`src/rtl/jtag_seq_pkg.sv`:
```
// Shared phase encoding and constants for the JTAG scan sequencer.
package jtag_seq_pkg;

    typedef enum logic [3:0] {
        PH_TLR,
        PH_RTI,
        PH_LAUNCH,
        PH_SEL_DR,
        PH_SEL_IR,
        PH_CAP,
        PH_SHIFT,
        PH_EXIT1,
        PH_UPD
    } phase_e;

    localparam int unsigned TLR_ONES = 5;

endpackage

```
`src/rtl/jtag_shift_reg.sv`:
```
// Scan data register: parallel load, shift right with serial input at the MSB.
module jtag_shift_reg #(
    parameter int MAX_LEN = 32
) (
    input  logic               clk_i,
    input  logic               rst_i,
    input  logic               load_i,
    input  logic [MAX_LEN-1:0] load_data_i,
    input  logic               shift_i,
    input  logic               sin_i,
    output logic [MAX_LEN-1:0] q_o,
    output logic               sout_o
);

    logic [MAX_LEN-1:0] sreg_q, sreg_d;

    always_comb begin
        sreg_d = sreg_q;
        if (load_i) begin
            sreg_d = load_data_i;
        end else if (shift_i) begin
            sreg_d = {sin_i, sreg_q[MAX_LEN-1:1]};
        end
    end

    always_ff @(posedge clk_i or posedge rst_i) begin
        if (rst_i) begin
            sreg_q <= '0;
        end else begin
            sreg_q <= sreg_d;
        end
    end

    assign q_o    = sreg_q;
    assign sout_o = sreg_q[0];

endmodule

```
`src/rtl/jtag_scan_sequencer.sv`:
```
// Turns host scan commands into TMS/TDI walks for a 1149.1 TAP, mirroring the TAP state.
module jtag_scan_sequencer
    import jtag_seq_pkg::*;
#(
    parameter int MAX_LEN = 32,
    parameter int LEN_W   = $clog2(MAX_LEN + 1)
) (
    input  logic               tck,
    input  logic               trst,
    input  logic               cmd_valid,
    output logic               cmd_ready,
    input  logic               cmd_rst,
    input  logic               cmd_ir,
    input  logic [LEN_W-1:0]   cmd_len,
    input  logic [MAX_LEN-1:0] cmd_data,
    output logic               rsp_valid,
    output logic [MAX_LEN-1:0] rsp_data,
    output logic               busy,
    output logic               tms,
    output logic               tdi,
    input  logic               tdo
);

    localparam logic [LEN_W-1:0] MAX_LEN_L = LEN_W'(MAX_LEN);

    phase_e             phase_q, phase_d;
    logic [LEN_W-1:0]   cnt_q, cnt_d;
    logic [LEN_W-1:0]   len_q, len_d;
    logic               ir_q, ir_d;
    logic               rst_cmd_q, rst_cmd_d;
    logic               rsp_valid_q, rsp_valid_d;
    logic [MAX_LEN-1:0] rsp_data_q, rsp_data_d;

    logic               accept, load, shift_en, last_shift;
    logic [LEN_W-1:0]   len_clamp;
    logic [MAX_LEN-1:0] sreg, all_ones, aligned, mask;
    logic               sreg_out;

    jtag_shift_reg #(.MAX_LEN(MAX_LEN)) u_sreg (
        .clk_i       (tck),
        .rst_i       (trst),
        .load_i      (load),
        .load_data_i (cmd_data),
        .shift_i     (shift_en),
        .sin_i       (tdo),
        .q_o         (sreg),
        .sout_o      (sreg_out)
    );

    assign cmd_ready  = (phase_q == PH_RTI) && !rsp_valid_q;
    assign accept     = cmd_valid && cmd_ready;
    assign busy       = (phase_q != PH_RTI);
    assign shift_en   = (phase_q == PH_SHIFT);
    assign tdi        = shift_en ? sreg_out : 1'b0;
    assign last_shift = (cnt_q == len_q - LEN_W'(1));
    assign rsp_valid  = rsp_valid_q;
    assign rsp_data   = rsp_data_q;

    always_comb begin
        len_clamp = cmd_len;
        if (cmd_len == '0) begin
            len_clamp = LEN_W'(1);
        end else if (cmd_len > MAX_LEN_L) begin
            len_clamp = MAX_LEN_L;
        end
    end

    // First-shifted tdo bit sits at [MAX_LEN-len] after len shifts; bring it down to [0].
    always_comb begin
        all_ones = '1;
        aligned  = sreg >> (MAX_LEN - int'(len_q));
        mask     = all_ones >> (MAX_LEN - int'(len_q));
    end

    always_comb begin
        phase_d     = phase_q;
        cnt_d       = cnt_q;
        len_d       = len_q;
        ir_d        = ir_q;
        rst_cmd_d   = rst_cmd_q;
        rsp_valid_d = 1'b0;
        rsp_data_d  = rsp_data_q;
        load        = 1'b0;
        tms         = 1'b0;
        unique case (phase_q)
            PH_TLR: begin
                // TLR_ONES edges of tms=1 force Test-Logic-Reset, the final tms=0 edge lands in RTI.
                tms   = (cnt_q != LEN_W'(TLR_ONES));
                cnt_d = cnt_q + LEN_W'(1);
                if (cnt_q == LEN_W'(TLR_ONES)) begin
                    phase_d     = PH_RTI;
                    cnt_d       = '0;
                    rsp_valid_d = rst_cmd_q;
                    rst_cmd_d   = 1'b0;
                end
            end
            PH_RTI: begin
                if (accept) begin
                    cnt_d = '0;
                    if (cmd_rst) begin
                        phase_d   = PH_TLR;
                        rst_cmd_d = 1'b1;
                    end else begin
                        phase_d = PH_LAUNCH;
                        ir_d    = cmd_ir;
                        len_d   = len_clamp;
                        load    = 1'b1;
                    end
                end
            end
            PH_LAUNCH: begin
                tms     = 1'b1;
                phase_d = PH_SEL_DR;
            end
            PH_SEL_DR: begin
                tms     = ir_q;
                phase_d = ir_q ? PH_SEL_IR : PH_CAP;
            end
            PH_SEL_IR: phase_d = PH_CAP;
            PH_CAP:    phase_d = PH_SHIFT;
            PH_SHIFT: begin
                tms   = last_shift;
                cnt_d = cnt_q + LEN_W'(1);
                if (last_shift) begin
                    phase_d = PH_EXIT1;
                end
            end
            PH_EXIT1: begin
                tms     = 1'b1;
                phase_d = PH_UPD;
            end
            PH_UPD: begin
                phase_d     = PH_RTI;
                rsp_valid_d = 1'b1;
                rsp_data_d  = aligned & mask;
            end
            default: begin
                tms     = 1'b1;
                phase_d = PH_TLR;
                cnt_d   = '0;
            end
        endcase
    end

    always_ff @(posedge tck or posedge trst) begin
        if (trst) begin
            phase_q     <= PH_TLR;
            cnt_q       <= '0;
            len_q       <= LEN_W'(1);
            ir_q        <= 1'b0;
            rst_cmd_q   <= 1'b0;
            rsp_valid_q <= 1'b0;
            rsp_data_q  <= '0;
        end else begin
            phase_q     <= phase_d;
            cnt_q       <= cnt_d;
            len_q       <= len_d;
            ir_q        <= ir_d;
            rst_cmd_q   <= rst_cmd_d;
            rsp_valid_q <= rsp_valid_d;
            rsp_data_q  <= rsp_data_d;
        end
    end

endmodule

```
`config.mk`:
```
export PLATFORM = ihp-sg13g2
export DESIGN_NAME = jtag_scan_sequencer
export DESIGN_NICKNAME = d
export VERILOG_FILES = /design/src/rtl/jtag_seq_pkg.sv /design/src/rtl/jtag_shift_reg.sv /design/src/rtl/jtag_scan_sequencer.sv
export SDC_FILE = /design/constraint.sdc
export NUM_CORES = 1
export LEC_CHECK = 0
export ABC_AREA = 1
export ABC_CLOCK_PERIOD_IN_PS = 3000
export BUFFER_PORTS_ARGS = -buffer_cell sg13g2_buf_2
export CAP_MARGIN = 30
export CORE_UTILIZATION = 37
export DETAILED_ROUTE_END_ITERATION = 7
export PLACE_DENSITY_LB_ADDON = 0.05
export SETUP_SLACK_MARGIN = 0.1
export SKIP_CTS_REPAIR_TIMING = 1
export SLEW_MARGIN = 25
export SYNTH_ARGS = -nofsm -noshare
export SYNTH_HDL_FRONTEND = slang
export SYNTH_HIERARCHICAL = 1
export SYNTH_SLANG_ARGS = --single-unit
```
`constraint.sdc`:
```
create_clock -name tck -period 3 [get_ports tck]
set_input_delay 0.45 -clock tck [delete_from_list [all_inputs] [get_ports tck]]
set_output_delay 0.45 -clock tck [all_outputs]
set_load 0.03 [all_outputs]
```
==> results by stage, run 1 <==
Routing:
- The first-pass iteration count of the detailed router is 4.
- The detailed-route wire length per cell is around 26 um.
- For this block, the via count after detailed routing is around 5800.
- After detailed routing, the number of vias per cell comes to just over 6.
- After detailed routing, the number of remaining DRC violations is 0.
- Wires add up to approximately 25000 um.
- In this run, the number of DRC markers left after iteration 0 of detailed routing was 276.
- The count of nets left with antenna violations once routing finished came out at 0.

Timing:
- The final-report hold violation count was 0.
- Setup repair after global routing left no endpoint under its margin.
- The sum of negative setup slack is 0 ns.
- In this run the tightest slew margin relative to its limit is 0.8638.
- At the pin with the least slew margin, the transition time is 0.3416 ns.
- The number of max-slew violations in the final report was 0.
- The max-fanout violation count is 1.
- The clock arrives with roughly 0.018 ns of skew.
- For this run, the top clock speed supported by timing is between 400 and 500 MHz.
- The setup violation total in the final timing report is 0.
- The final critical delay including setup and external delays is about 2.4 ns.
- The final critical-path share of the clock period is 0.7862.

Cells and area:
- In the final layout, the share of cells above drive strength 1 is 0.1242.
- The antenna diode instance count is 0.
- Leaving out fill and tap cells, the most frequent cell in the layout is sg13g2_nand3_1.
- At the end of the flow, the number of nets in the layout was between 900 and 1000.
- The library cells used most frequently in the layout, excluding fill and tap cells, are sg13g2_nand3_1 (216), sg13g2_nand2_1 (176), sg13g2_dfrbpq_1 (83).
- The area growth from synthesis to layout is 14.72%.
- After the flow finishes, the layout carries non-filler instances totaling between 900 and 1000.

CTS:
- After clock tree synthesis, the clock-pin slew on the worst setup and hold paths is ~0.030 ns.
- TritonCTS built the clock tree.
- In this run, CTS created clock tree buffers numbering 17.
- The maximum level of the CTS H-tree is 4.
- The maximum root-to-sink buffer count is 2.
- The number of clock sinks seen by CTS is 83.
- The cell at the root of the clock tree is sg13g2_buf_8.
- The worst-skew pair later-pin latency is between 0.3 and 0.4 ns.

Logic synthesis:
- The share of the Yosys chip area taken by registers is 0.3950.
- The synthesized instance count is roughly 800.
- The post-synthesis sequential element count is 83.
- Ranked by total cell area, the synthesized netlist is headed by sg13g2_dfrbpq_1 (40%), sg13g2_nand3_1 (19%), sg13g2_nand2_1 (12%), sg13g2_a21oi_1 (4.3%), sg13g2_o21ai_1 (4.0%).
- The mean post-synth cell area is 12.82 sq um.
- The library cell occupying the most area in the post-synthesis netlist is sg13g2_dfrbpq_1.
- The netlist uses 32 different library cells.
- The area of the mapped netlist is approximately 10000 sq um.
- The area share of the largest cell type after synthesis is 0.3950.
- The total nets after synthesis is between 800 and 900.
- The Yosys warning count is 4.

Min path:
- The worst min-delay path class is reg2reg.

Status:
- The final reports fail on max-fanout violations.
- The run finished, with violations left.

Critical path:
- The highest fanout seen on the critical path is 7.
- The slowest stage of the critical path is the sg13g2_dfrbpq_1 cell.
- The number of buffers and inverters on the critical path is 3.
- The worst setup path is captured at a primary output.
- The critical path goes through inv_8 -> nor3_2 -> nand3_1 -> nand2_2 -> inv_1 -> a221oi_1 -> nand4_1 -> o21ai_1 -> buf_2.
- On the worst path, the slowest cell contributes a delay of 0.28 ns.
- The critical path launch point type is a register.
- The critical setup path kind is reg2out.
- At the worst endpoint, the required time is 2.55 ns.
- The cell family with the largest share of critical-path delay is simple AND/OR/NAND/NOR gates.
- The arrival time of the worst setup path is around 1.9 ns.

Placed design:
- The number of buffers inserted by port buffering is 80.
- Detailed placement ended at an HPWL of between 20000 and 25000 um.
- The number of placed instances, taps included, is 912.
- The congestion estimate from routability-driven global placement came to ~0.52.

Pwr:
- Dividing total power by cell area gives a power density of about 540 nW/um^2.
- The reported leakage power is ~990 nW.
- The maximum ir drop on the vdd rail is between 10 and 15 mV.

Floorplan:
- The overall die area is around 41000 sq um.
- The initial utilization of the core area, before any placement, comes to 0.3813.
- The floorplan has 43 rows.
- a little over 80 I/O pins were placed.
- The tap cell count is 0.
- The height of the die is between 200 and 250 um.
- The floorplan step set the die width to 201.8 um.
- The area of the core is about 27000 sq um.

Global routing:
- The pin count of the biggest net entering global routing is 17.
- The number of global-route vias before repair is roughly 6000.
- After global routing the overflow that remains totals 0.
- The initial antenna violation count is 0.
- In the global route stage, overall resource usage came out at 0.08225.
- The first global-routing pass estimated around 39000 um of wire.

Run:
- The max-cap violation count is 0.
-- flip-flops by register name (all words and copies together) (netlist names) --
name        cells
rsp_data       32
u_sreg/q_o     32
cnt_q           6
len_q           6
phase_q         4
ir_q            1
rsp_valid       1
rst_cmd_q       1
-- cells in the mapped netlist --
library cell	instances
sg13g2_xor2_1	2
sg13g2_inv_8	1
sg13g2_buf_4	5
sg13g2_inv_1	54
sg13g2_nand3b_1	3
sg13g2_nor4_1	2
sg13g2_a21oi_1	49
sg13g2_buf_8	9
sg13g2_xnor2_1	4
sg13g2_nor2_1	53
sg13g2_nor3_2	1
sg13g2_nor3_1	6
sg13g2_nand2_2	6
sg13g2_o21ai_1	45
sg13g2_nor2b_2	1
sg13g2_inv_2	4
sg13g2_nor2_2	5
sg13g2_nand2_1	176
sg13g2_nand3_1	216
sg13g2_dfrbpq_1	83
sg13g2_a22oi_1	9
sg13g2_mux2_1	4
sg13g2_buf_2	13
sg13g2_nand2b_1	10
sg13g2_buf_1	22
sg13g2_and2_1	3
sg13g2_nor2b_1	8
sg13g2_buf_16	1
sg13g2_or2_1	1
sg13g2_a21o_1	2
sg13g2_nand4_1	4
sg13g2_a221oi_1	1
-- metrics by stage --
stage / power, W / hold WS (ns) / setup slack [ns] / instance area, sq um / util
final: 0.006403 / 0.2905 / 0.6413 / 11810 / 0.4374
after detailed placement: 0.005203 / 0.2845 / 0.8497 / 10990 / 0.4070
after global routing: 0.006862 / 0.2669 / 0.5114 / 11810 / 0.4374
after global placement: 0.005197 / 0.2801 / 0.9274 / 10990 / 0.4070
after CTS: 0.006420 / 0.2893 / 0.6096 / 11810 / 0.4374
after floorplan: 0.004469 / 0.2671 / 1.129 / 10290 / -
-- worst reg2reg max path, stage delays in order (launching register included) --
cell             delay [ns]
sg13g2_dfrbpq_1        0.18
sg13g2_nor2_1          0.12
sg13g2_nand2_2         0.10
sg13g2_nor2_1          0.09
sg13g2_inv_1           0.09
sg13g2_nor2_1          0.09
sg13g2_and2_1          0.12
sg13g2_nand2_1         0.19
sg13g2_inv_1           0.23
sg13g2_buf_1           0.22
sg13g2_inv_1           0.12
sg13g2_buf_1           0.15
sg13g2_buf_1           0.17
sg13g2_nand3_1         0.07
sg13g2_nand3_1         0.08
-- cells by family (layout without fill, tap and decap cells) --
kind of cell | after synthesis | count (layout) | share of synthesized area
and+or+nand+nor | 495 | 495 | 0.4010
xor gates and xnor gates | 6 | 6 | 0.008461
AOI/OAI and AO/OA | 106 | 106 | 0.09622
buffers and inverters | 109 | 248 | 0.09219
DFF | 83 | 83 | 0.3950
muxes | 4 | 4 | 0.007051
-- power by group --
group	total (W)	switching [W]	internal (W)
Sequential	0.00223	0.000206	0.00202
Combinational	0.00298	0.00201	0.000973
Clock	0.00119	0.000379	0.000812
-- area by class of cell --
cell class	count	area [sq um]
fillers	1762	15190
inverters	59	341.1
clock buffers	17	749.3
flip-flops and latches	83	4066
multi-input cells	611	5278
clock inverters	13	70.76
repair buffers	159	1303
-- path summary, 6_finish.rpt --
| check | slack [ns] | end | start | cells after the start |
|---|---|---|---|---|
| worst max-delay path | 0.64 | tms | len_q[0]$_DFFE_PP1P_ | 9 |
| worst min-delay path | 0.29 | rsp_data[8]$_DFFE_PP0P_ | rsp_data[8]$_DFFE_PP0P_ | 2 |
| worst max register to register | 0.85 | u_sreg/q_o[0]$_DFFE_PP0P_ | phase_q[3]$_DFFE_PP0P_ | 14 |
| worst min register to register | 0.29 | rsp_data[8]$_DFFE_PP0P_ | rsp_data[8]$_DFFE_PP0P_ | 2 |
| max in group asynchronous | 1.81 | rsp_data[19]$_DFFE_PP0P_ | trst | 5 |
| min in group asynchronous | 0.48 | len_q[1]$_DFFE_PP0P_ | trst | 2 |
-- per-layer routing --
metal	GRT usage	wire, um
Metal2	0.1891	12290
Metal3	0.1421	11930
Metal4	0.002489	579
Metal5	0	3
Power figures use the tool's default switching activity.
==> run 2, diff against run 1 <==
- ABC_CLOCK_PERIOD_IN_PS: 3000 -> 2390
- clock period: 3 -> 2.39 ns (I/O delays scaled with it)
==> run 2 against run 1 <==
  * The run still ends with max-fanout violations unresolved
  * Core utilization rose by 0.20 points
  * Die area unchanged
  * Setup slack worse by 0.38 ns
  * First-iteration DRC count grew 13%
  * Sequential cell count unchanged
  * Routed wire length fell by 1.6%
  * Critical path depth did not move
  * Sequential power is 26% higher
  * Register-to-register slack got worse by 0.39 ns
  * Cell count rose by 0.74%
  * Total power grew 26%
  * Non-clock buffer count is 7 higher
  * Critical endpoint unchanged
==> results by stage, run 2 (synthesized netlist as in run 1, its figures left out) <==
CTS:
- The cell at the root of the clock tree is sg13g2_buf_8.
- The number of clock buffers inserted by TritonCTS came to 17 (unchanged).
- The maximum root-to-sink buffer count was 2 (unchanged).
- The register clock-pin slew on the reported worst setup and hold paths is 0.03 ns (about the same).
- The number of clock sinks seen by CTS is 83 (unchanged).
- The clock tree from TritonCTS is built.
- The worst-skew pair later-pin latency is 0.31 ns (about the same).
- The maximum level of the CTS H-tree is 4 (unchanged).

Routing:
- The detailed-route wire length per cell came to 25.72 um (-2.3%).
- The total via count after detailed routing is 5843 (+0.53%).
- The first-pass iteration count of the detailed router is 4 (unchanged).
- The post-route antenna net violation count came to 0 (unchanged).
- The Metal4 routed wirelength is 637 um (+10%).
- The number of remaining DRC errors is 0 (unchanged).
- The initial DRC count is 312 (+13%).
- The total wire length after detailed routing is 24410 um (-1.6%).
- In this run the top signal layer used is Metal4.
- The vias per cell is 6.157 (-0.21%).
- The sum of routed wire segments on Metal2 came to 12080 um (-1.7%).
- The detailed-routed wire length on Metal3 is 11700 um (-2.0%).

Pwr:
- The share of power burned in combinational logic is 0.470 (+0.004).
- The switching component of the power came to 0.003287 W (+27%).
- The portion of total power attributed to the clock network is 0.184 (-0.002).
- The sequential share of power came to 0.346 (-0.002).
- The cell-internal power was 0.004798 W (+26%).
- The reported leakage power is 987.8 nW (-0.20%).
- The net switching fraction of the power is 0.4065 (+0.001096).
- The maximum ir drop on the vdd rail was 18.27 mV (+81%).
- The total power per unit cell area came to 681.7 nW/um^2 (+26%).
- The power consumption is 0.008086 W (+26%).

Status:
- The run finished, with violations left.
- The checks that failed: max-fanout violations.

Critical path:
- The type of element capturing the critical path is a primary output.
- The worst register-to-register path begins at len_q[0]$_DFFE_PP1P_.
- The arrival time of the worst setup path is 1.77 ns (-0.14 ns).
- The worst register-to-register path ends at rsp_data[10]$_DFFE_PP0P_.
- The critical path launch point type is a register.
- The worst endpoint required time is 2.03 ns (-0.52 ns).
- The critical setup path kind is reg2out.
- The highest fanout seen on the critical path is 7 (unchanged).
- The worst-case register-to-register setup slack was 0.46 ns (-0.39 ns).
- The path depth of the worst reg2reg path came to 15 (+1).

Cells and area:
- The final design utilization is 0.4394 (+0.001950).
- The growth of design area from synthesis to finish is 15.23%.
- The most common cell after layout, fill and taps aside is sg13g2_nand3_1.
- The final-stage net count is 982 (+0.72%).
- The share of cells above drive strength 1 came to 0.1243 (+0.0001376).
- The antenna diode instance count is 0 (unchanged).
- The final standard cell count with taps included and fillers excluded came to 949 (+0.74%).
- In the layout the commonest cells are sg13g2_nand3_1 (216), sg13g2_nand2_1 (176), sg13g2_buf_1 (84).

Timing:
- Derived from the worst setup path, the maximum achievable clock frequency is around 470 MHz.
- The number of max-slew violations in the final report was 0 (unchanged).
- The actual slew at the worst max-slew pin is 0.3428 ns (+0.001186 ns).
- The setup violation total in the final timing report is 0 (unchanged).
- The final critical-path share of the clock period is 0.8911.
- For the finished layout, the period the worst path requires is 2.130 ns.
- The final hold slack is 0.2322 ns (-0.05833 ns).
- The final-report hold violation count was 0 (unchanged).
- The clock skew is 0.008011 ns (-0.01043 ns).
- The max-fanout violation count was 1 (unchanged).
- The headroom to the max-slew limit is 0.8633 (about the same).
- The sum of negative setup slack was 0 ns (unchanged).
- Setup repair after global routing left no endpoint under its margin.

Min path:
- The worst min-delay path startpoint is cmd_ir.
- The number of instances on the worst hold path came to 3 (+1).
- The worst hold path endpoint is ir_q$_DFFE_PP0P_.
- In this run the worst hold path is classified as in2reg.

Global routing:
- The first-pass GRT wire length is 38240 um (-0.99%).
- The initial antenna violation count is 0 (unchanged).
- The global route total overflow is 0 (unchanged).
- The overall global routing resource usage is 0.08111 (-0.001134).
- The number of global-route vias before repair is 6085 (+1.5%).
- The pin count of the biggest net entering global routing is 17 (unchanged).

Run:
- The max-cap violation count was 0 (unchanged).

Floorplan:
- The area of the core was 26990 sq um (unchanged).
- The standard-cell row count was 43 (unchanged).
- The horizontal die dimension was 201.8 um (unchanged).
- The effective utilization at floorplan came to 0.3813 (unchanged).
- The height of the die came to 201.8 um (unchanged).
- The overall die area came to 40720 sq um (unchanged).
- The tap cell count is 0 (unchanged).
- The total I/O pin count is 81 (unchanged).

Placed design:
- The HPWL reported at the end of detailed placement is 20200 um (-1.1%).
- The cell count after placement is 916 (+0.44%).
- The number of buffers inserted by port buffering was 80 (unchanged).
- The routability congestion estimate from global placement is 0.5234 (+1.2%).
run 2: cell types whose count changed in the layout (fill, tap and decap cells not counted), sizes merged:
cell	before	now
buf	176	183
run 2: critical path, stage by stage (launching register included):
cell	delay (ns)
sg13g2_dfrbpq_1	0.24
sg13g2_inv_8	0.05
sg13g2_nor3_2	0.14
sg13g2_nand3_1	0.19
sg13g2_nand2_2	0.12
sg13g2_nand2_2	0.16
sg13g2_xnor2_1	0.11
sg13g2_nand4_1	0.18
sg13g2_o21ai_1	0.15
sg13g2_buf_2	0.15
run 2: per-stage QoR:
| step | worst slack, ns | instance area [sq um] |
|---|---|---|
| global placement | 0.4612 | 11020 |
| detailed placement | 0.4375 | 11020 |
| floorplan | 0.6105 | 10290 |
| CTS | 0.1076 | 11840 |
| finish | 0.2603 | 11860 |
| global route | 0.1151 | 11860 |
run 2: worst max path at each step:
stage	start	endpoint	cells after the start
after CTS	len_q[0]$_DFFE_PP1P_	tms	9
after detailed placement	len_q[0]$_DFFE_PP1P_	tms	9
after floorplan	len_q[0]$_DFFE_PP1P_	tms	12
final	len_q[0]$_DFFE_PP1P_	tms	9
after global routing	len_q[0]$_DFFE_PP1P_	tms	9
after global placement	len_q[0]$_DFFE_PP1P_	tms	9
run 2: routing by layer:
metal | vias up | global-route usage
Metal5 | - | 0
Metal3 | 116 | 0.1380
Metal4 | 0 | 0.001082
Metal2 | 2682 | 0.1907
Metal1 | 3045 | -
run 2: final cells by class:
class	count	area (sq um)
clock buffers	17	749.3
clock inverters	13	70.76
fillers	1759	15130
inverters	59	342.9
multi-input cells	611	5278
flip-flops and latches	83	4066
repair buffers	166	1354
run 2: power groups by stage:
stage	clock (W)	sequential, W	combinational [W]
floorplan	0	0.00285	0.00276
global placement	0	0.00282	0.00375
detailed placement	0	0.00283	0.00374
CTS	0.00152	0.00281	0.00376
global route	0.00157	0.00285	0.00423
finish	0.00149	0.00280	0.00380
==> run 3, diff against run 2 <==
- ABC_AREA: 1 -> unset
==> run 3 against run 2 <==
  * The flow still finishes with violations (max-fanout violations)
  * Fmax grew 6.5%
  * Clock power is essentially flat
  * Synthesized cell count down 29%
  * Setup slack better by 0.13 ns
  * Sequential power increased by 9.3%
  * Clock skew shrank 0.0043 ns
  * Synthesized area up 3.3%
  * Routed wire length down 7.3%
  * Hold slack gained 0.012 ns
  * Combinational power grew 11%
  * Count of clock-buffer cells in the layout unchanged
  * Critical path depth fell by 1
  * Critical endpoint is now rsp_data[8]$_DFFE_PP0P_
  * Largest cell class unchanged
==> results by stage, run 3 <==
CTS:
- The clock tree from TritonCTS is built.
- The register clock-pin slew on the reported worst setup and hold paths is 0.03 ns (about the same).
- The maximum level of the CTS H-tree is 4 (unchanged).
- The worst-skew pair later-pin latency is 0.30 ns (about the same).
- The root buffer cell chosen for the clock tree is sg13g2_buf_8.
- The number of clock sinks seen by CTS is 83 (unchanged).
- The maximum root-to-sink buffer count is 2 (unchanged).
- The number of clock buffers inserted by TritonCTS came to 17 (unchanged).

Critical path:
- The critical setup path kind is reg2reg.
- The worst-case register-to-register setup slack was 0.39 ns (-0.07 ns).
- The highest fanout seen on the critical path came to 8 (+1).
- The path depth of the worst reg2reg path is 8 (-7).
- The capture point of the worst reg-to-reg path is rsp_data[8]$_DFFE_PP0P_.
- STA classifies the critical path startpoint as a register.
- In this run the critical register-to-register path is launched from len_q[1]$_DFFE_PP0P_.
- The type of element capturing the critical path is a register.
- The worst endpoint required time came to 2.55 ns (+0.52 ns).
- The arrival time of the worst setup path is 2.16 ns (+0.39 ns).

Routing:
- The total wire length after detailed routing is 22620 um (-7.3%).
- The initial DRC count is 229 (-27%).
- The post-route antenna net violation count is 0 (unchanged).
- The number of remaining DRC errors is 0 (unchanged).
- The total via count after detailed routing is 4613 (-21%).
- The detailed-route wire length per cell is 32.73 um (+27%).
- The vias per cell is 6.676 (+8.4%).
- The first-pass iteration count of the detailed router is 4 (unchanged).

Placed design:
- The routability congestion estimate from global placement is 0.4903 (-6.3%).
- The number of buffers inserted by port buffering came to 80 (unchanged).
- The worst setup timing slack at the placement stage was 0.4041 ns (-0.03341 ns).
- The HPWL reported at the end of detailed placement is 17940 um (-11%).

Timing:
- The setup violation total in the final timing report was 0 (unchanged).
- The final critical delay including setup and external delays came to 2.000 ns (-0.1301 ns).
- The clock skew is 0.003662 ns (-0.004349 ns).
- The number of max-slew violations in the final report came to 0 (unchanged).
- The maximum operating frequency was 500.1 MHz (+6.5%).
- The sum of negative setup slack is 0 ns (unchanged).
- The max-fanout violation count came to 1 (unchanged).
- The final critical-path share of the clock period was 0.8367 (-0.05441).
- The final-report hold violation count is 0 (unchanged).
- Setup repair after global routing left no endpoint under its margin.
- The final hold slack is 0.2441 ns (+0.01198 ns).
- The headroom to the max-slew limit is 0.8346 (-0.02873).
- The worst-case setup margin in the final layout came to 0.3903 ns (+0.1301 ns).
- The actual slew at the worst max-slew pin is 0.4148 ns (+0.07203 ns).

Pwr:
- The switching component of the power is 0.002971 W (-9.6%).
- The portion of total power attributed to the clock network came to 0.170 (-0.014).
- The net switching fraction of the power is 0.3389 (-0.06757).
- The maximum ir drop on the vdd rail is 6.581 mV (-64%).
- The total power per unit cell area was 737.4 nW/um^2 (+8.2%).
- The reported leakage power came to 1078 nW (+9.1%).
- The cell-internal power is 0.005795 W (+21%).
- The sequential share of power is 0.349 (+0.003).
- The share of power burned in combinational logic is 0.482 (+0.012).

Logic synthesis:
- The mean post-synth cell area came to 18.59 sq um (+45%).
- The area share of the largest cell type after synthesis is 0.3824 (-0.01265).
- The commonest cells after synthesis are sg13g2_mux2_1 (99), sg13g2_dfrbpq_1 (83), sg13g2_nand2_1 (50).
- The post-synthesis sequential element count was 83 (unchanged).
- The post-synthesis cell type count came to 36 (+13%).
- The most frequent cell after synthesis is sg13g2_mux2_1.
- For this run, the leading register cell type out of synthesis is sg13g2_dfrbpq_1.
- The area of the mapped netlist is 10630 sq um (+3.3%).
- The synthesized instance count came to 572 (-29%).
- The total nets after synthesis is 616 (-27%).
- Sorting the synthesized cells by area gives the leading types as sg13g2_dfrbpq_1 (38%), sg13g2_mux2_1 (17%), sg13g2_mux4_1 (10%), sg13g2_o21ai_1 (3.9%), sg13g2_nand2_1 (3.4%).
- The Yosys warning count is 4 (unchanged).
- The library cell occupying the most area in the post-synthesis netlist is sg13g2_dfrbpq_1.
- The proportion of synthesized chip area in sequential cells is 0.3824 (-0.01265).

Global routing:
- The overall global routing resource usage came to 0.07313 (-0.007978).
- The initial antenna violation count is 0 (unchanged).
- The first-pass GRT wire length is 34290 um (-10%).
- The global route total overflow is 0 (unchanged).
- The number of global-route vias before repair is 4955 (-19%).
- The pin count of the biggest net entering global routing is 17 (unchanged).

Floorplan:
- The area of the core came to 28100 sq um (+4.1%).
- The overall die area came to 41830 sq um (+2.7%).
- The height of the die is 204.5 um (+1.4%).
- The tap cell count is 0 (unchanged).
- The effective utilization at floorplan is 0.3784 (-0.002879).
- The total I/O pin count is 81 (unchanged).
- The standard-cell row count is 44 (+2.3%).
- The horizontal die dimension came to 204.5 um (+1.4%).

Cells and area:
- The top cell types in the final layout, fill and taps aside, are sg13g2_mux2_1 (99), sg13g2_buf_2 (88), sg13g2_dfrbpq_1 (83).
- The area taken by multi-input logic gates is 5645 sq um (+6.9%).
- The share of cells above drive strength 1 is 0.1780 (+0.05366).
- The final-stage net count came to 724 (-26%).
- The number of fill cells is 1740 (-1.1%).
- The most common cell after layout, fill and taps aside is sg13g2_mux2_1.
- The antenna diode instance count is 0 (unchanged).
- The area of all sequential standard cells was 4066 sq um (unchanged).
- From synthesis to final layout, the design area changed by 11.81%.

Min path:
- The number of instances on the worst hold path is 3 (unchanged).
- The worst min-delay path class is in2reg.
- The worst hold path endpoint is len_q[4]$_DFFE_PP0P_.
- The worst hold path begins at cmd_len[4].

Run:
- The max-cap violation count was 0 (unchanged).

Status:
- The run finished, with violations left.
- The checks that failed: max-fanout violations.
run 3: worst max-delay path, cell delays in order, from the launching register on:
cell and delay [ns]:
sg13g2_dfrbpq_1 0.26, sg13g2_buf_2 0.18, sg13g2_buf_2 0.21, sg13g2_buf_2 0.23, sg13g2_buf_1 0.32, sg13g2_mux4_1 0.32, sg13g2_mux2_1 0.16, sg13g2_a22oi_1 0.10
sg13g2_a221oi_1 0.08
run 3: power groups by stage:
stage,Combinational [W],Sequential (W),Clock [W]
2_1_floorplan,0.00353,0.00302,0
4_1_cts,0.00425,0.00306,0.00152
3_5_place_dp,0.00423,0.00308,0
3_3_place_gp,0.00420,0.00308,0
5_1_grt,0.00459,0.00313,0.00158
6_report,0.00422,0.00306,0.00149
run 3: worst max-delay path by stage:
stage / endpoint / cells after the start / from / slack (ns)
after floorplan: tms / 8 / len_q[1]$_DFFE_PP0P_ / 0.85
after global placement: rsp_data[8]$_DFFE_PP0P_ / 8 / len_q[1]$_DFFE_PP0P_ / 0.46
after detailed placement: rsp_data[8]$_DFFE_PP0P_ / 8 / len_q[1]$_DFFE_PP0P_ / 0.40
after CTS: rsp_data[8]$_DFFE_PP0P_ / 8 / len_q[1]$_DFFE_PP0P_ / 0.39
after global routing: tms / 8 / len_q[1]$_DFFE_PP0P_ / 0.29
final: rsp_data[8]$_DFFE_PP0P_ / 8 / len_q[1]$_DFFE_PP0P_ / 0.39
run 3: final cells by class:
class                           count  area share
Clock inverter                     13    0.005951
Timing Repair Buffer              142      0.1029
Inverter                           25     0.01145
Sequential cell                    83      0.3420
Clock buffer                       17     0.06302
Multi-Input combinational cell    411      0.4747
run 3: cell families after synthesis:
group / synth area share
AOI/OAI and AO/OA: 0.1093
xor gates and xnor gates: 0.009556
buffers and inverters: 0.08685
DFF: 0.3824
muxes: 0.2749
and+or+nand+nor: 0.1370
run 3: per-layer routing:
layer	GRT usage	share of wire	up-vias	wire length, um
Metal1	-	-	2395	-
Metal2	0.1659	0.49	2178	11120
Metal3	0.1297	0.50	40	11260
Metal4	0	0.011	0	238
Metal5	0	0	-	0
run 3: through the flow:
| step | cells | area [sq um] | util | total power, W |
|---|---|---|---|---|
| final | 691 | 11890 | 0.4231 | 0.008767 |
| after global routing | 691 | 11890 | 0.4231 | 0.009298 |
| after floorplan | 572 | 10630 | - | 0.006555 |
| after detailed placement | 661 | 11070 | 0.3939 | 0.007308 |
| after CTS | 691 | 11890 | 0.4231 | 0.008832 |
| after global placement | 661 | 11070 | 0.3939 | 0.007278 |
